## config.mk

```make
export PLATFORM = asap7
export DESIGN_NAME = stream_mux_n
export DESIGN_NICKNAME = d
export VERILOG_FILES = /design/src/rtl/stream_mux_pkg.sv /design/src/rtl/stream_mux_n_skid.sv /design/src/rtl/stream_mux_n.sv
export SDC_FILE = /design/constraint.sdc
export NUM_CORES = 1
export LEC_CHECK = 0
export ABC_AREA = 1
export BUFFER_PORTS_ARGS = -buffer_cell BUFx4_ASAP7_75t_R
export CORE_ASPECT_RATIO = 1.1
export CORE_UTILIZATION = 50
export CORNER = TC
export CTS_CLUSTER_DIAMETER = 40
export DETAILED_ROUTE_END_ITERATION = 8
export GPL_ROUTABILITY_DRIVEN = 1
export PLACE_DENSITY = 0.8
export SYNTH_ARGS = -nofsm -noshare
export SYNTH_HDL_FRONTEND = slang
export SYNTH_SLANG_ARGS = --single-unit
```

## constraint.sdc

```tcl
# times in ps, capacitances in fF
create_clock -name clk -period 245 [get_ports clk]
set_clock_uncertainty 10 [all_clocks]
set_input_delay 36.75 -clock clk [delete_from_list [all_inputs] [get_ports clk]]
set_output_delay 36.75 -clock clk [all_outputs]
set_load 3 [all_outputs]
```

## src/rtl/stream_mux_pkg.sv

```systemverilog
// rtl/stream_mux_pkg.sv - shared constants, beat type and round-robin grant helper for stream_mux_n
`timescale 1ns/1ps
package stream_mux_pkg;

    localparam int DATA_W_DEF = 32;
    localparam int N_CH_DEF   = 4;
    localparam int SEL_W_DEF  = $clog2(N_CH_DEF);
    localparam int MAX_CH     = 64;

    typedef struct packed {
        logic [SEL_W_DEF-1:0]  chan;
        logic [DATA_W_DEF-1:0] data;
    } beat_t;

    // First valid channel found walking from ptr+1 with wrap; -1 when none is valid.
    function automatic int next_rr_grant(input logic [MAX_CH-1:0] valid,
                                         input int ptr,
                                         input int n_ch);
        int idx;
        next_rr_grant = -1;
        for (int k = n_ch; k >= 1; k--) begin
            idx = (ptr + k) % n_ch;
            if (valid[idx]) begin
                next_rr_grant = idx;
            end
        end
    endfunction

endpackage

```

## src/rtl/stream_mux_n_skid.sv

```systemverilog
// rtl/stream_mux_n_skid.sv - pipe_skid_reg: registered output stage with a one-entry skid buffer
`timescale 1ns/1ps
module pipe_skid_reg #(
    parameter int W = 34
) (
    input  logic         clk,
    input  logic         rst_n,
    input  logic [W-1:0] in_data,
    input  logic         in_valid,
    output logic         in_ready,
    output logic [W-1:0] out_data,
    output logic         out_valid,
    input  logic         out_ready
);

    logic [W-1:0] skid_data;
    logic         skid_full;
    logic         accept;
    logic         pop;

    // Ready comes straight from the skid flag, so out_ready never reaches in_ready.
    assign in_ready = ~skid_full;
    assign accept   = in_valid & ~skid_full;
    assign pop      = out_valid & out_ready;

    always_ff @(posedge clk or negedge rst_n) begin
        if (!rst_n) begin
            out_data  <= '0;
            out_valid <= 1'b0;
            skid_data <= '0;
            skid_full <= 1'b0;
        end else if (skid_full) begin
            // A full skid implies main is occupied; drain it on the next pop.
            if (out_ready) begin
                out_data  <= skid_data;
                skid_full <= 1'b0;
            end
        end else if (accept) begin
            if (!out_valid || out_ready) begin
                out_data  <= in_data;
                out_valid <= 1'b1;
            end else begin
                skid_data <= in_data;
                skid_full <= 1'b1;
            end
        end else if (pop) begin
            out_valid <= 1'b0;
        end
    end

endmodule

```

## src/rtl/stream_mux_n.sv

```systemverilog
// rtl/stream_mux_n.sv - N-channel registered stream mux; round-robin arbitration under STREAM_MUX_RR_EN
`timescale 1ns/1ps
module stream_mux_n
    import stream_mux_pkg::*;
#(
    parameter  int DATA_W = DATA_W_DEF,
    parameter  int N_CH   = N_CH_DEF,
    localparam int SEL_W  = $clog2(N_CH)
) (
    input  logic                   clk,
    input  logic                   rst_n,
    input  logic [N_CH*DATA_W-1:0] in_data,
    input  logic [N_CH-1:0]        in_valid,
    output logic [N_CH-1:0]        in_ready,
    input  logic [SEL_W-1:0]       sel,
`ifdef STREAM_MUX_RR_EN
    input  logic                   arb_mode,
`endif
    output logic [DATA_W-1:0]      out_data,
    output logic [SEL_W-1:0]       out_chan,
    output logic                   out_valid,
    input  logic                   out_ready
);

    logic                    grant_ok;
    logic [SEL_W-1:0]        grant_idx;
    logic [DATA_W-1:0]       grant_data;
    logic                    stage_valid;
    logic                    stage_ready;
    logic [SEL_W+DATA_W-1:0] stage_out;

`ifdef STREAM_MUX_RR_EN
    logic [SEL_W-1:0] rr_ptr;
    int               rr_grant;

    always_comb begin
        rr_grant = next_rr_grant(MAX_CH'(in_valid), int'(rr_ptr), N_CH);
    end
`endif

    always_comb begin
        grant_ok  = 1'b0;
        grant_idx = '0;
`ifdef STREAM_MUX_RR_EN
        if (arb_mode) begin
            if (rr_grant >= 0) begin
                grant_ok  = 1'b1;
                grant_idx = SEL_W'(rr_grant);
            end
        end else
`endif
        // Out-of-range select grants nothing rather than aliasing a channel.
        if (int'(sel) < N_CH) begin
            grant_ok  = 1'b1;
            grant_idx = sel;
        end
    end

    always_comb begin
        grant_data = in_data[grant_idx*DATA_W +: DATA_W];
    end

    assign stage_valid = grant_ok & in_valid[grant_idx];

    always_comb begin
        in_ready = '0;
        for (int i = 0; i < N_CH; i++) begin
            in_ready[i] = rst_n & stage_ready & grant_ok & (grant_idx == SEL_W'(i));
        end
    end

`ifdef STREAM_MUX_RR_EN
    always_ff @(posedge clk or negedge rst_n) begin
        if (!rst_n) begin
            rr_ptr <= SEL_W'(N_CH - 1);
        end else if (arb_mode && stage_valid && stage_ready) begin
            rr_ptr <= grant_idx;
        end
    end
`endif

    pipe_skid_reg #(
        .W(SEL_W + DATA_W)
    ) u_stage (
        .clk      (clk),
        .rst_n    (rst_n),
        .in_data  ({grant_idx, grant_data}),
        .in_valid (stage_valid),
        .in_ready (stage_ready),
        .out_data (stage_out),
        .out_valid(out_valid),
        .out_ready(out_ready)
    );

    assign {out_chan, out_data} = stage_out;

endmodule

```

==> summary.txt, run 1 <==
Run status
  • Outcome: finished with violations
  • Failing checks: negative setup slack

Power and ir drop
  • Worst IR Drop VDD: 4.94 mV
  • Power Dens Cells: 15,000 nW/um^2
  • Switching Fraction: 41.7%
  • Sequential power share: 30.1%
  • Overall Power: 1.77 mW
  • Leakage: 90.4 nW
  • Sw Pwr: 0.736 mW
  • Clk pwr share: 15.0%
  • Comb pwr share: a little over half
  • Internal power: 1.03 mW

Timing
  • Fmax: 3.81 GHz
  • Minimum clock period: 263 ps
  • Pins over their slew limit: 0
  • RSZ-0062 raised after global routing: true
  • Final WS setup: -17.7 ps
  • Final Setup Violations: 72
  • Final hold violation count: 0
  • Tcrit/Tclk final: 107%
  • Hold WS: around 4.4 ps
  • Least-Margin Pin Slew: 171 ps
  • Headroom to the max-slew limit: 46.6%

Global routing
  • GR Overflow Total: 0
  • Total global-route track usage: 10.8%
  • First-pass GRT wire length: 3170 um
  • GR peak layer: M2
  • Largest net degree at the start of global routing: 50
  • M4 Use GR: under 10%
  • GR M2 Demand/Resource: approximately 22%
  • Number of global-route vias before repair: 6,629
  • M3 GRT Util: between 20% and 30%

Synthesis
  • Yosys cell types: 16
  • YS warnings: 1
  • Sequential element share of the synthesized area: a little under a third
  • Seq cells post-synth: 70
  • Synth Area per Inst: 0.115 um^2
  • Post-Syn Instances: 742
  • Mapped cell area: about 85 um^2

Floorplan
  • Num rows: 50
  • Initial Util: approximately half
  • Die ar.: 227 um^2
  • Core Region: 168 um^2
  • Die width: 14.4 um
  • Die height: ~16 um
  • # IOs: 176

Worst setup path
  • Largest fanout on the critical path: 6
  • CP Capture Point: u_stage.out_data[8]
  • R2R depth: 8
  • Worst R2R End: u_stage.out_data[8]
  • Startpoint types: register
  • Crit end category: register
  • Worst EP arrival: 297 ps
  • Critical Path Source: u_stage.skid_full
  • R2R Path Start: u_stage.skid_full
  • Reg-to-reg slack, setup: -18 ps
  • Data required, critical path: 280 ps
  • CP Class: register to register

Clocking
  • Bufs on Longest Clock Path: 2
  • Worst skew pair latency: roughly 63 ps
  • TritonCTS Buffers: 9
  • Clk root buf: BUFx4
  • TritonCTS clock tree: done
  • Clk slew on worst S/H paths: 26 ps
  • Htree depth: 3
  • Clk sink count: 70

Placed design
  • Dpl cells: 1,070
  • RD Place Congestion: around 0.55
  • Dpl ws: -12.0 ps
  • Post-DP HPWL: roughly 1500 um
  • Placed cell area: 111 um^2
  • Number of port buffers: around 180

Routing
  • Via count: 6,879
  • Wire length per cell: 1.80 um
  • DRT antenna net count: 0
  • WL M4: 239 um
  • M2 wire length: 665 um
  • Final WL: 1990 um
  • Initial drt markers: between 90 and 100
  • Residual DRC: 0
  • M3 routed WL: 960 um
  • Router iterations before antenna repair: 3
  • Drt via density: 6.20

Final layout
  • Final instance area: 117 um^2
  • Fillcell total: 947
  • Final Net Count: 1,142
  • Ant. Diodes: 0
  • Finished Layout Cells: between 1,000 and 1,500
  • P&R area growth vs syn: 37.7%
  • Share of cells above drive strength 1: roughly 28%

Worst hold path
  • Worst hold path type: input pin to async pin

Flow run
  • Max-cap violation count: 0
-- metal layers --
metal / vias up / share of wire, %
M7: - / 0
M6: 0 / 0
M5: 0 / 6.5
M4: 110 / 12
M3: 442 / 48
M2: 3617 / 33
M1: 2710 / -
-- registers in the layout (all words and copies together) (netlist names) --
register	count
u_stage.skid_full	1
u_stage.out_data	34
u_stage.skid_data	34
u_stage.out_valid	1
-- worst max-delay path, stage by stage (launching register included) --
cell and delay [ps]:
DFFASRHQNx1 69, BUFx3 27, INVx4 10, AO21x2 30
AOI21x1 25, BUFx3 25, BUFx6f 22, NAND2x1 12
NAND2x1 12
-- layout by cell type, fill, tap and decap left out, drive strengths merged --
master     Yosys  final
TIEHI          1     70
NOR3           1      1
AND4           4      4
NOR2          37     37
DFFASRHQN     70     70
AOI21         67     67
OAI21        102    102
BUF           49    245
AO21           4      4
NAND2        300    300
INV          106    109
AND2           1      1
-- power by group through the flow --
stage	clock network [mW]	registers, mW	logic (mW)
2_1_floorplan	0	0.537	0.655
4_1_cts	0.266	0.532	0.921
3_5_place_dp	0	0.541	0.909
6_report	0.265	0.531	0.969
3_3_place_gp	0	0.539	0.902
5_1_grt	0.276	0.537	1.02
-- cell usage after synthesis --
cell type,count,area (um^2)
AO21x1,4,0.350
INVx3,1,0.0729
AOI21x1,67,7.81
INVx1,105,4.59
TIEHIx1,1,0.0437
BUFx4,2,0.204
NOR2x2,1,0.146
BUFx2,41,2.99
BUFx3,6,0.525
NOR3x1,1,0.160
NOR2x1,36,3.15
AND4x1,4,0.408
DFFASRHQNx1,70,26.5
NAND2x1,300,26.2
AND2x2,1,0.0875
OAI21x1,102,11.9
-- stage by stage --
step / util (%) / TNS, ps
floorplan: - / -750
global placement: 66.1 / -365
detailed placement: 66.1 / -582
CTS: 67.9 / -46.4
global route: 70.0 / -1132
finish: 70.0 / -670
-- cell families after synthesis --
family                 count (synthesis)  synth area share [%]
AO/OA/AOI/OAI                        173                  23.5
buffers and inverters                155                  9.84
flip-flops                            70                  31.1
other                                  1                0.0513
AND/OR/NAND/NOR                      343                  35.4
-- how the worst min path moves through the flow --
| stage | end | slack [ps] | depth (start not counted) |
|---|---|---|---|
| 2_1_floorplan | u_stage.out_data[0] | 6 | 0 |
| 3_3_place_gp | u_stage.out_data[2] | 37 | 1 |
| 3_5_place_dp | u_stage.out_data[2] | 37 | 1 |
| 4_1_cts | u_stage.skid_data[26] | 2 | 3 |
| 5_1_grt | u_stage.out_data[26] | 3 | 3 |
| 6_report | u_stage.out_data[21] | 4 | 3 |
-- area by class of cell --
class	instances	area, um^2	area share (%)
tie	70	3.06	2.61
inverter	106	4.81	4.10
clock inverter	3	0.262	0.224
timing repair buffer	232	26.1	22.2
clock buffer	13	1.71	1.45
multi-input combinational	516	52.0	44.3
sequential	70	26.5	22.6
tap	100	2.92	2.48
-- timing repair --
action,4_1_cts,5_1_grt
gates cloned,0,7
resized for setup,12,40
setup buffers,3,11
hold buffers,3,0
pin swaps,0,3
endpoints found under the setup margin,4,70
endpoints found under the hold margin,13,0
(Power assumes the default switching activity.)
==> inputs of run 2 (changes only) <==
--- a/config.mk
+++ b/config.mk
@@ -13,7 +13,9 @@
 export CTS_CLUSTER_DIAMETER = 40
 export DETAILED_ROUTE_END_ITERATION = 8
 export GPL_ROUTABILITY_DRIVEN = 1
+export HOLD_SLACK_MARGIN = 10.0
 export PLACE_DENSITY = 0.8
+export RECOVER_POWER = 50
 export SYNTH_ARGS = -nofsm -noshare
 export SYNTH_HDL_FRONTEND = slang
 export SYNTH_SLANG_ARGS = --single-unit
==> run 2 against run 1 <==
Against the previous run:
- the run still ends with negative setup slack unresolved
- core utilization is 0.070 points higher
- die area unchanged
- setup slack worse by 0.37 ps
- first-iteration DRC count shrank 8.4%
- clock power barely moved
- highest routed layer unchanged
- count of clock-buffer cells in the layout stayed put
==> summary.txt, run 2 (synthesis results as in run 1) <==
Timing
  • Pins over their slew limit: 0
  • Fmax: approximately 3.8 GHz
  • Minimum clock period: between 200 and 300 ps
  • Least-Margin Pin Slew: around 230 ps
  • Final Setup Violations: 73
  • Headroom to the max-slew limit: roughly 27%
  • Final WS setup: -18.0 ps
  • Tcrit/Tclk final: 107%
  • RSZ-0062 raised after global routing: true
  • Final hold violation count: 0

Global routing
  • M4 Use GR: around 4.5%
  • GR Overflow Total: 0
  • GR peak layer: M2
  • Number of global-route vias before repair: 6,635
  • M3 GRT Util: 21.6%
  • Largest net degree at the start of global routing: 50
  • First-pass GRT wire length: 3170 um
  • GR M2 Demand/Resource: roughly 22%
  • Total global-route track usage: 10.8%

Power and ir drop
  • Power Dens Cells: 15,000 nW/um^2
  • Sw Pwr: 0.737 mW
  • Switching Fraction: 41.7%
  • Leakage: just over 90 nW
  • Clk pwr share: 15.0%
  • Internal power: 1.03 mW
  • Sequential power share: a little under a third
  • Worst IR Drop VDD: 4.93 mV
  • Comb pwr share: 54.9%

Floorplan
  • Die height: 15.7 um
  • Num rows: 50
  • Die ar.: 227 um^2
  • Initial Util: 50.8%
  • # IOs: 176
  • Core Region: 168 um^2
  • Die width: 14.4 um

Final layout
  • P&R area growth vs syn: 37.9%
  • Largest registers: u_stage.out_data (34), u_stage.skid_data (34)
  • Final Net Count: approximately 1,100
  • Share of cells above drive strength 1: roughly 28%
  • Final instance area: 118 um^2
  • Ant. Diodes: 0
  • Post-layout util: 70.1%
  • Fillcell total: 944
  • Finished Layout Cells: 1,112
  • Commonest non-fill, non-tap cells in the layout: 273 x NAND2x1, 179 x BUFx4, 102 x INVx1, 102 x OAI21x1
  • Most common cell after layout, fill and taps aside: NAND2x1

Routing
  • Via count: 6,897
  • Final WL: between 1500 and 2000 um
  • Wire length per cell: 1.79 um
  • Initial drt markers: 87
  • Router iterations before antenna repair: 3
  • DRT antenna net count: 0
  • Residual DRC: 0
  • Drt via density: 6.20

Worst setup path
  • Worst Path Buf+Inv: 4
  • R2R depth: 8
  • Max stage delay on crit path: roughly 70 ps
  • Crit end category: register
  • Largest fanout on the critical path: 6
  • Worst EP arrival: approximately 300 ps
  • Cell Chain, Critical Path: BUFx3, INVx4, AO21x2, AOI21x1, BUFx3, BUFx6f, NAND2x1, NAND2x1
  • CP Class: register to register
  • Startpoint types: register
  • Data required, critical path: about 280 ps
  • Critical path's slowest cell: DFFASRHQNx1
  • Critical Path Stages: 8
  • Cell family with most CP delay: buffers and inverters

Placed design
  • Dpl cells: about 1,100
  • Number of port buffers: 175
  • Post-DP HPWL: between 1000 and 1500 um
  • Placed cell area: 111 um^2
  • RD Place Congestion: 0.549

Clocking
  • TritonCTS Buffers: 9
  • TritonCTS clock tree: done
  • Worst skew pair latency: 63 ps
  • Clk sink count: 70
  • Clk root buf: BUFx4
  • Bufs on Longest Clock Path: 2
  • Clk slew on worst S/H paths: 26 ps
  • Htree depth: 3

Flow run
  • Max-cap violation count: 0

Run status
  • Failing checks: negative setup slack
  • Outcome: finished with violations

Worst hold path
  • Worst hold path type: input pin to async pin
## run 2: cell count changes in the layout (fill, tap and decap cells not counted)
cell	before	now
BUFx3	23	21
BUFx2	3	7
## run 2: power groups by stage
stage | registers (mW) | logic (mW) | clock network, mW
6_report | 0.531 | 0.969 | 0.266
5_1_grt | 0.537 | 1.02 | 0.276
3_5_place_dp | 0.541 | 0.909 | 0
4_1_cts | 0.532 | 0.921 | 0.266
2_1_floorplan | 0.537 | 0.655 | 0
3_3_place_gp | 0.539 | 0.902 | 0
## run 2: final timing paths
kind	from	endpoint	slack, ps
setup / recovery	u_stage.skid_full	u_stage.out_data[8]	-18
hold / removal	rst_n	u_stage.out_data[21]	25
setup reg to reg	u_stage.skid_full	u_stage.out_data[8]	-18
hold reg to reg	u_stage.out_data[15]	u_stage.out_data[15]	56
max in group asynchronous	rst_n	u_stage.out_data[28]	106
min in group clk	in_data[101]	u_stage.out_data[5]	29
## run 2: repair_timing
item	CTS	global route
pin swaps	0	3
hold endpoints to repair	23	1
resized for setup	12	40
hold buffers	4	1
endpoints found under the setup margin	4	70
setup buffers	3	11
cloned	0	7
## run 2: per-stage QoR
step	TNS (ps)	hold WS (ps)	power [mW]	setup slack, ps
floorplan	-750	5.59	1.19	-13.8
global placement	-365	36.8	1.44	-7.94
detailed placement	-582	36.7	1.45	-12.0
CTS	-46.4	11.4	1.72	-12.6
global route	-1132	24.4	1.83	-23.8
finish	-697	24.7	1.77	-18.0
## run 2: worst reg2reg max path, stage delays in order (launching register included)
cell and delay [ps]:
DFFASRHQNx1 69, BUFx3 28, INVx4 11, AO21x2 30, AOI21x1 25, BUFx3 25
BUFx6f 23, NAND2x1 13, NAND2x1 12
## run 2: routing by layer
layer  part of all wire [%]  vias up  routed length, um
M7                        0        -                  0
M1                        -     2714                  -
M3                       48      431                960
M5                      6.4        0                128
M6                        0        0                  0
M2                       34     3641                669
M4                       12      111                236
## run 2: cell type report
class                      instances  area [um^2]  share of cell area [%]
clock buffer                      13         1.71                    1.45
clock inverter                     3        0.262                   0.223
inverter                         106         4.81                    4.09
multi-input combinational        516         52.0                    44.2
sequential                        70         26.5                    22.6
tap                              100         2.92                    2.48
tie                               70         3.06                    2.61
timing repair buffer             234         26.2                    22.3
==> inputs of run 3 (changes only) <==
==> constraint.sdc (replaced) <==
# times in ps, capacitances in fF
create_clock -name clk -period 245 [get_ports clk]
set_clock_uncertainty 10 [all_clocks]
set_input_delay 36.75 -clock clk [delete_from_list [all_inputs] [get_ports clk]]
set_output_delay 36.75 -clock clk [all_outputs]
set_load 5 [all_outputs]
==> run 3 against run 2 <==
Against the previous run:
- sequential power hardly changed
- via count up 1.7%
- largest power group unchanged
- the flow still finishes with violations (negative setup slack)
- highest routed layer unchanged
- flip-flop and latch count is the same
- register-to-register slack better by 6 ps
- clock power down 9.0%
- cell count increased by 2.0%
- critical endpoint is now in_ready[3]
- sequential share of layout area decreased by 0.60 points
==> summary.txt, run 3 (synthesis results as in run 1) <==
Timing
  • Least-Margin Pin Slew: 243 ps
  • RSZ-0062 raised after global routing: true
  • Final Setup Violations: 73
  • Tcrit/Tclk final: 106%
  • Fmax: ~3.9 GHz
  • Final WS setup: -14.5 ps
  • Setup TNS: -570 ps
  • Headroom to the max-slew limit: 23.9%
  • Pins over their slew limit: 0
  • Final hold violation count: 0
  • Minimum clock period: 259 ps

Clocking
  • Htree depth: 3
  • TritonCTS Buffers: 9
  • Clk slew on worst S/H paths: 24 ps
  • Clk sink count: 70
  • Bufs on Longest Clock Path: 2
  • Clk root buf: BUFx4
  • TritonCTS clock tree: done
  • Worst skew pair latency: between 60 and 70 ps

Global routing
  • Number of global-route vias before repair: approximately 6,700
  • Largest net degree at the start of global routing: 48
  • GR Overflow Total: 0
  • First-pass GRT wire length: 3200 um
  • Total global-route track usage: 11.0%

Placed design
  • RD Place Congestion: approximately 0.56
  • Number of port buffers: 175
  • Post-DP HPWL: 1550 um
  • Dpl cells: 1,086
  • Dpl ws: -17.8 ps

Worst setup path
  • Data required, critical path: 198 ps
  • Reg-to-reg slack, setup: -12 ps
  • CP Class: register to output port
  • Largest fanout on the critical path: 6
  • Crit end category: output port
  • Worst EP arrival: approximately 210 ps
  • Startpoint types: register

Routing
  • DRT antenna net count: 0
  • Final WL: 2060 um
  • Residual DRC: 0
  • Via count: 7,014
  • Wire length per cell: 1.81 um
  • M2 wire length: 705 um
  • WL M4: 220 um
  • Drt via density: 6.19
  • M3 routed WL: 1010 um
  • Initial drt markers: 85
  • Router iterations before antenna repair: 3
  • Max layer used: M5

Power and ir drop
  • Leakage: approximately 95 nW
  • Worst IR Drop VDD: 4.34 mV
  • Power Dens Cells: 15,200 nW/um^2

Final layout
  • Commonest non-fill, non-tap cells in the layout: 254 x NAND2x1, 179 x BUFx4, 102 x OAI21x1
  • FF/Latch Area: 26.5 um^2
  • Fillcell total: between 900 and 1,000
  • Final Net Count: 1,166
  • Post-layout util: between 70% and 80%
  • Share of cells above drive strength 1: 31.6%
  • Footprint of the multi-input gates: about 53 um^2
  • Largest registers: u_stage.out_data (34), u_stage.skid_data (34)
  • Finished Layout Cells: 1,134
  • Ant. Diodes: 0
  • P&R area growth vs syn: 41.7%
  • Most common cell after layout, fill and taps aside: NAND2x1

Floorplan
  • # IOs: 176
  • Die width: ~14 um
  • Initial Util: 50.8%
  • Die ar.: 227 um^2
  • Die height: 15.7 um
  • Num rows: 50
  • Core Region: 168 um^2

Worst hold path
  • Worst hold path type: input pin to async pin

Run status
  • Failing checks: negative setup slack
  • Outcome: finished with violations

Flow run
  • Max-cap violation count: 0
run 3: what timing repair did:
action	4_1_cts	5_1_grt
hold buffers	4	1
hold endpoints to repair	25	2
cloned	0	9
resized for setup	11	80
pin swaps	0	48
endpoints found under the setup margin	5	64
setup buffers	3	16
run 3: per-stage QoR:
stage                     hold WS, ps  instance area (um^2)  power, mW
after floorplan                  5.59                  90.4       1.25
after global placement           32.3                   112       1.49
after detailed placement         32.3                   112       1.51
after CTS                        10.8                   115       1.75
after global routing             14.5                   121       1.90
final                            17.7                   121       1.83
run 3: cell type report:
cell class                 count  share of cell area, %
sequential                    70                   22.0
inverter                     106                   4.00
tie                           70                   2.54
multi-input combinational    516                   44.0
timing repair buffer         256                   23.6
clock buffer                  12                   1.20
tap                          100                   2.42
clock inverter                 4                  0.290
run 3: final timing paths:
path / start / to / cells past startpoint
setup / recovery: u_stage.skid_full / in_ready[3] / 3
setup reg to reg: u_stage.skid_full / u_stage.out_data[6] / 8
max in group asynchronous: rst_n / u_stage.out_data[25] / 4
hold reg to reg: u_stage.out_data[28] / u_stage.out_data[28] / 3
min in group clk: out_ready / u_stage.skid_full / 5
hold / removal: rst_n / u_stage.out_data[0] / 4
run 3: critical path, cell delays in order, from the launching register on:
cell,delay (ps)
DFFASRHQNx1,67
BUFx6f,24
AND4x1,33
BUFx6f,22
run 3: where the power goes:
group          total, mW  internal (mW)  switching [mW]
sequential         0.532          0.490          0.0414
combinational       1.06          0.419           0.638
clock              0.242          0.115           0.127
total               1.83           1.02           0.807
run 3: layer usage:
layer	track usage (%)	vias to the layer above
M7	0	-
M6	0	0
M5	4.72	0
M4	3.79	113
M3	21.8	426
M2	23.6	3717
M1	-	2758
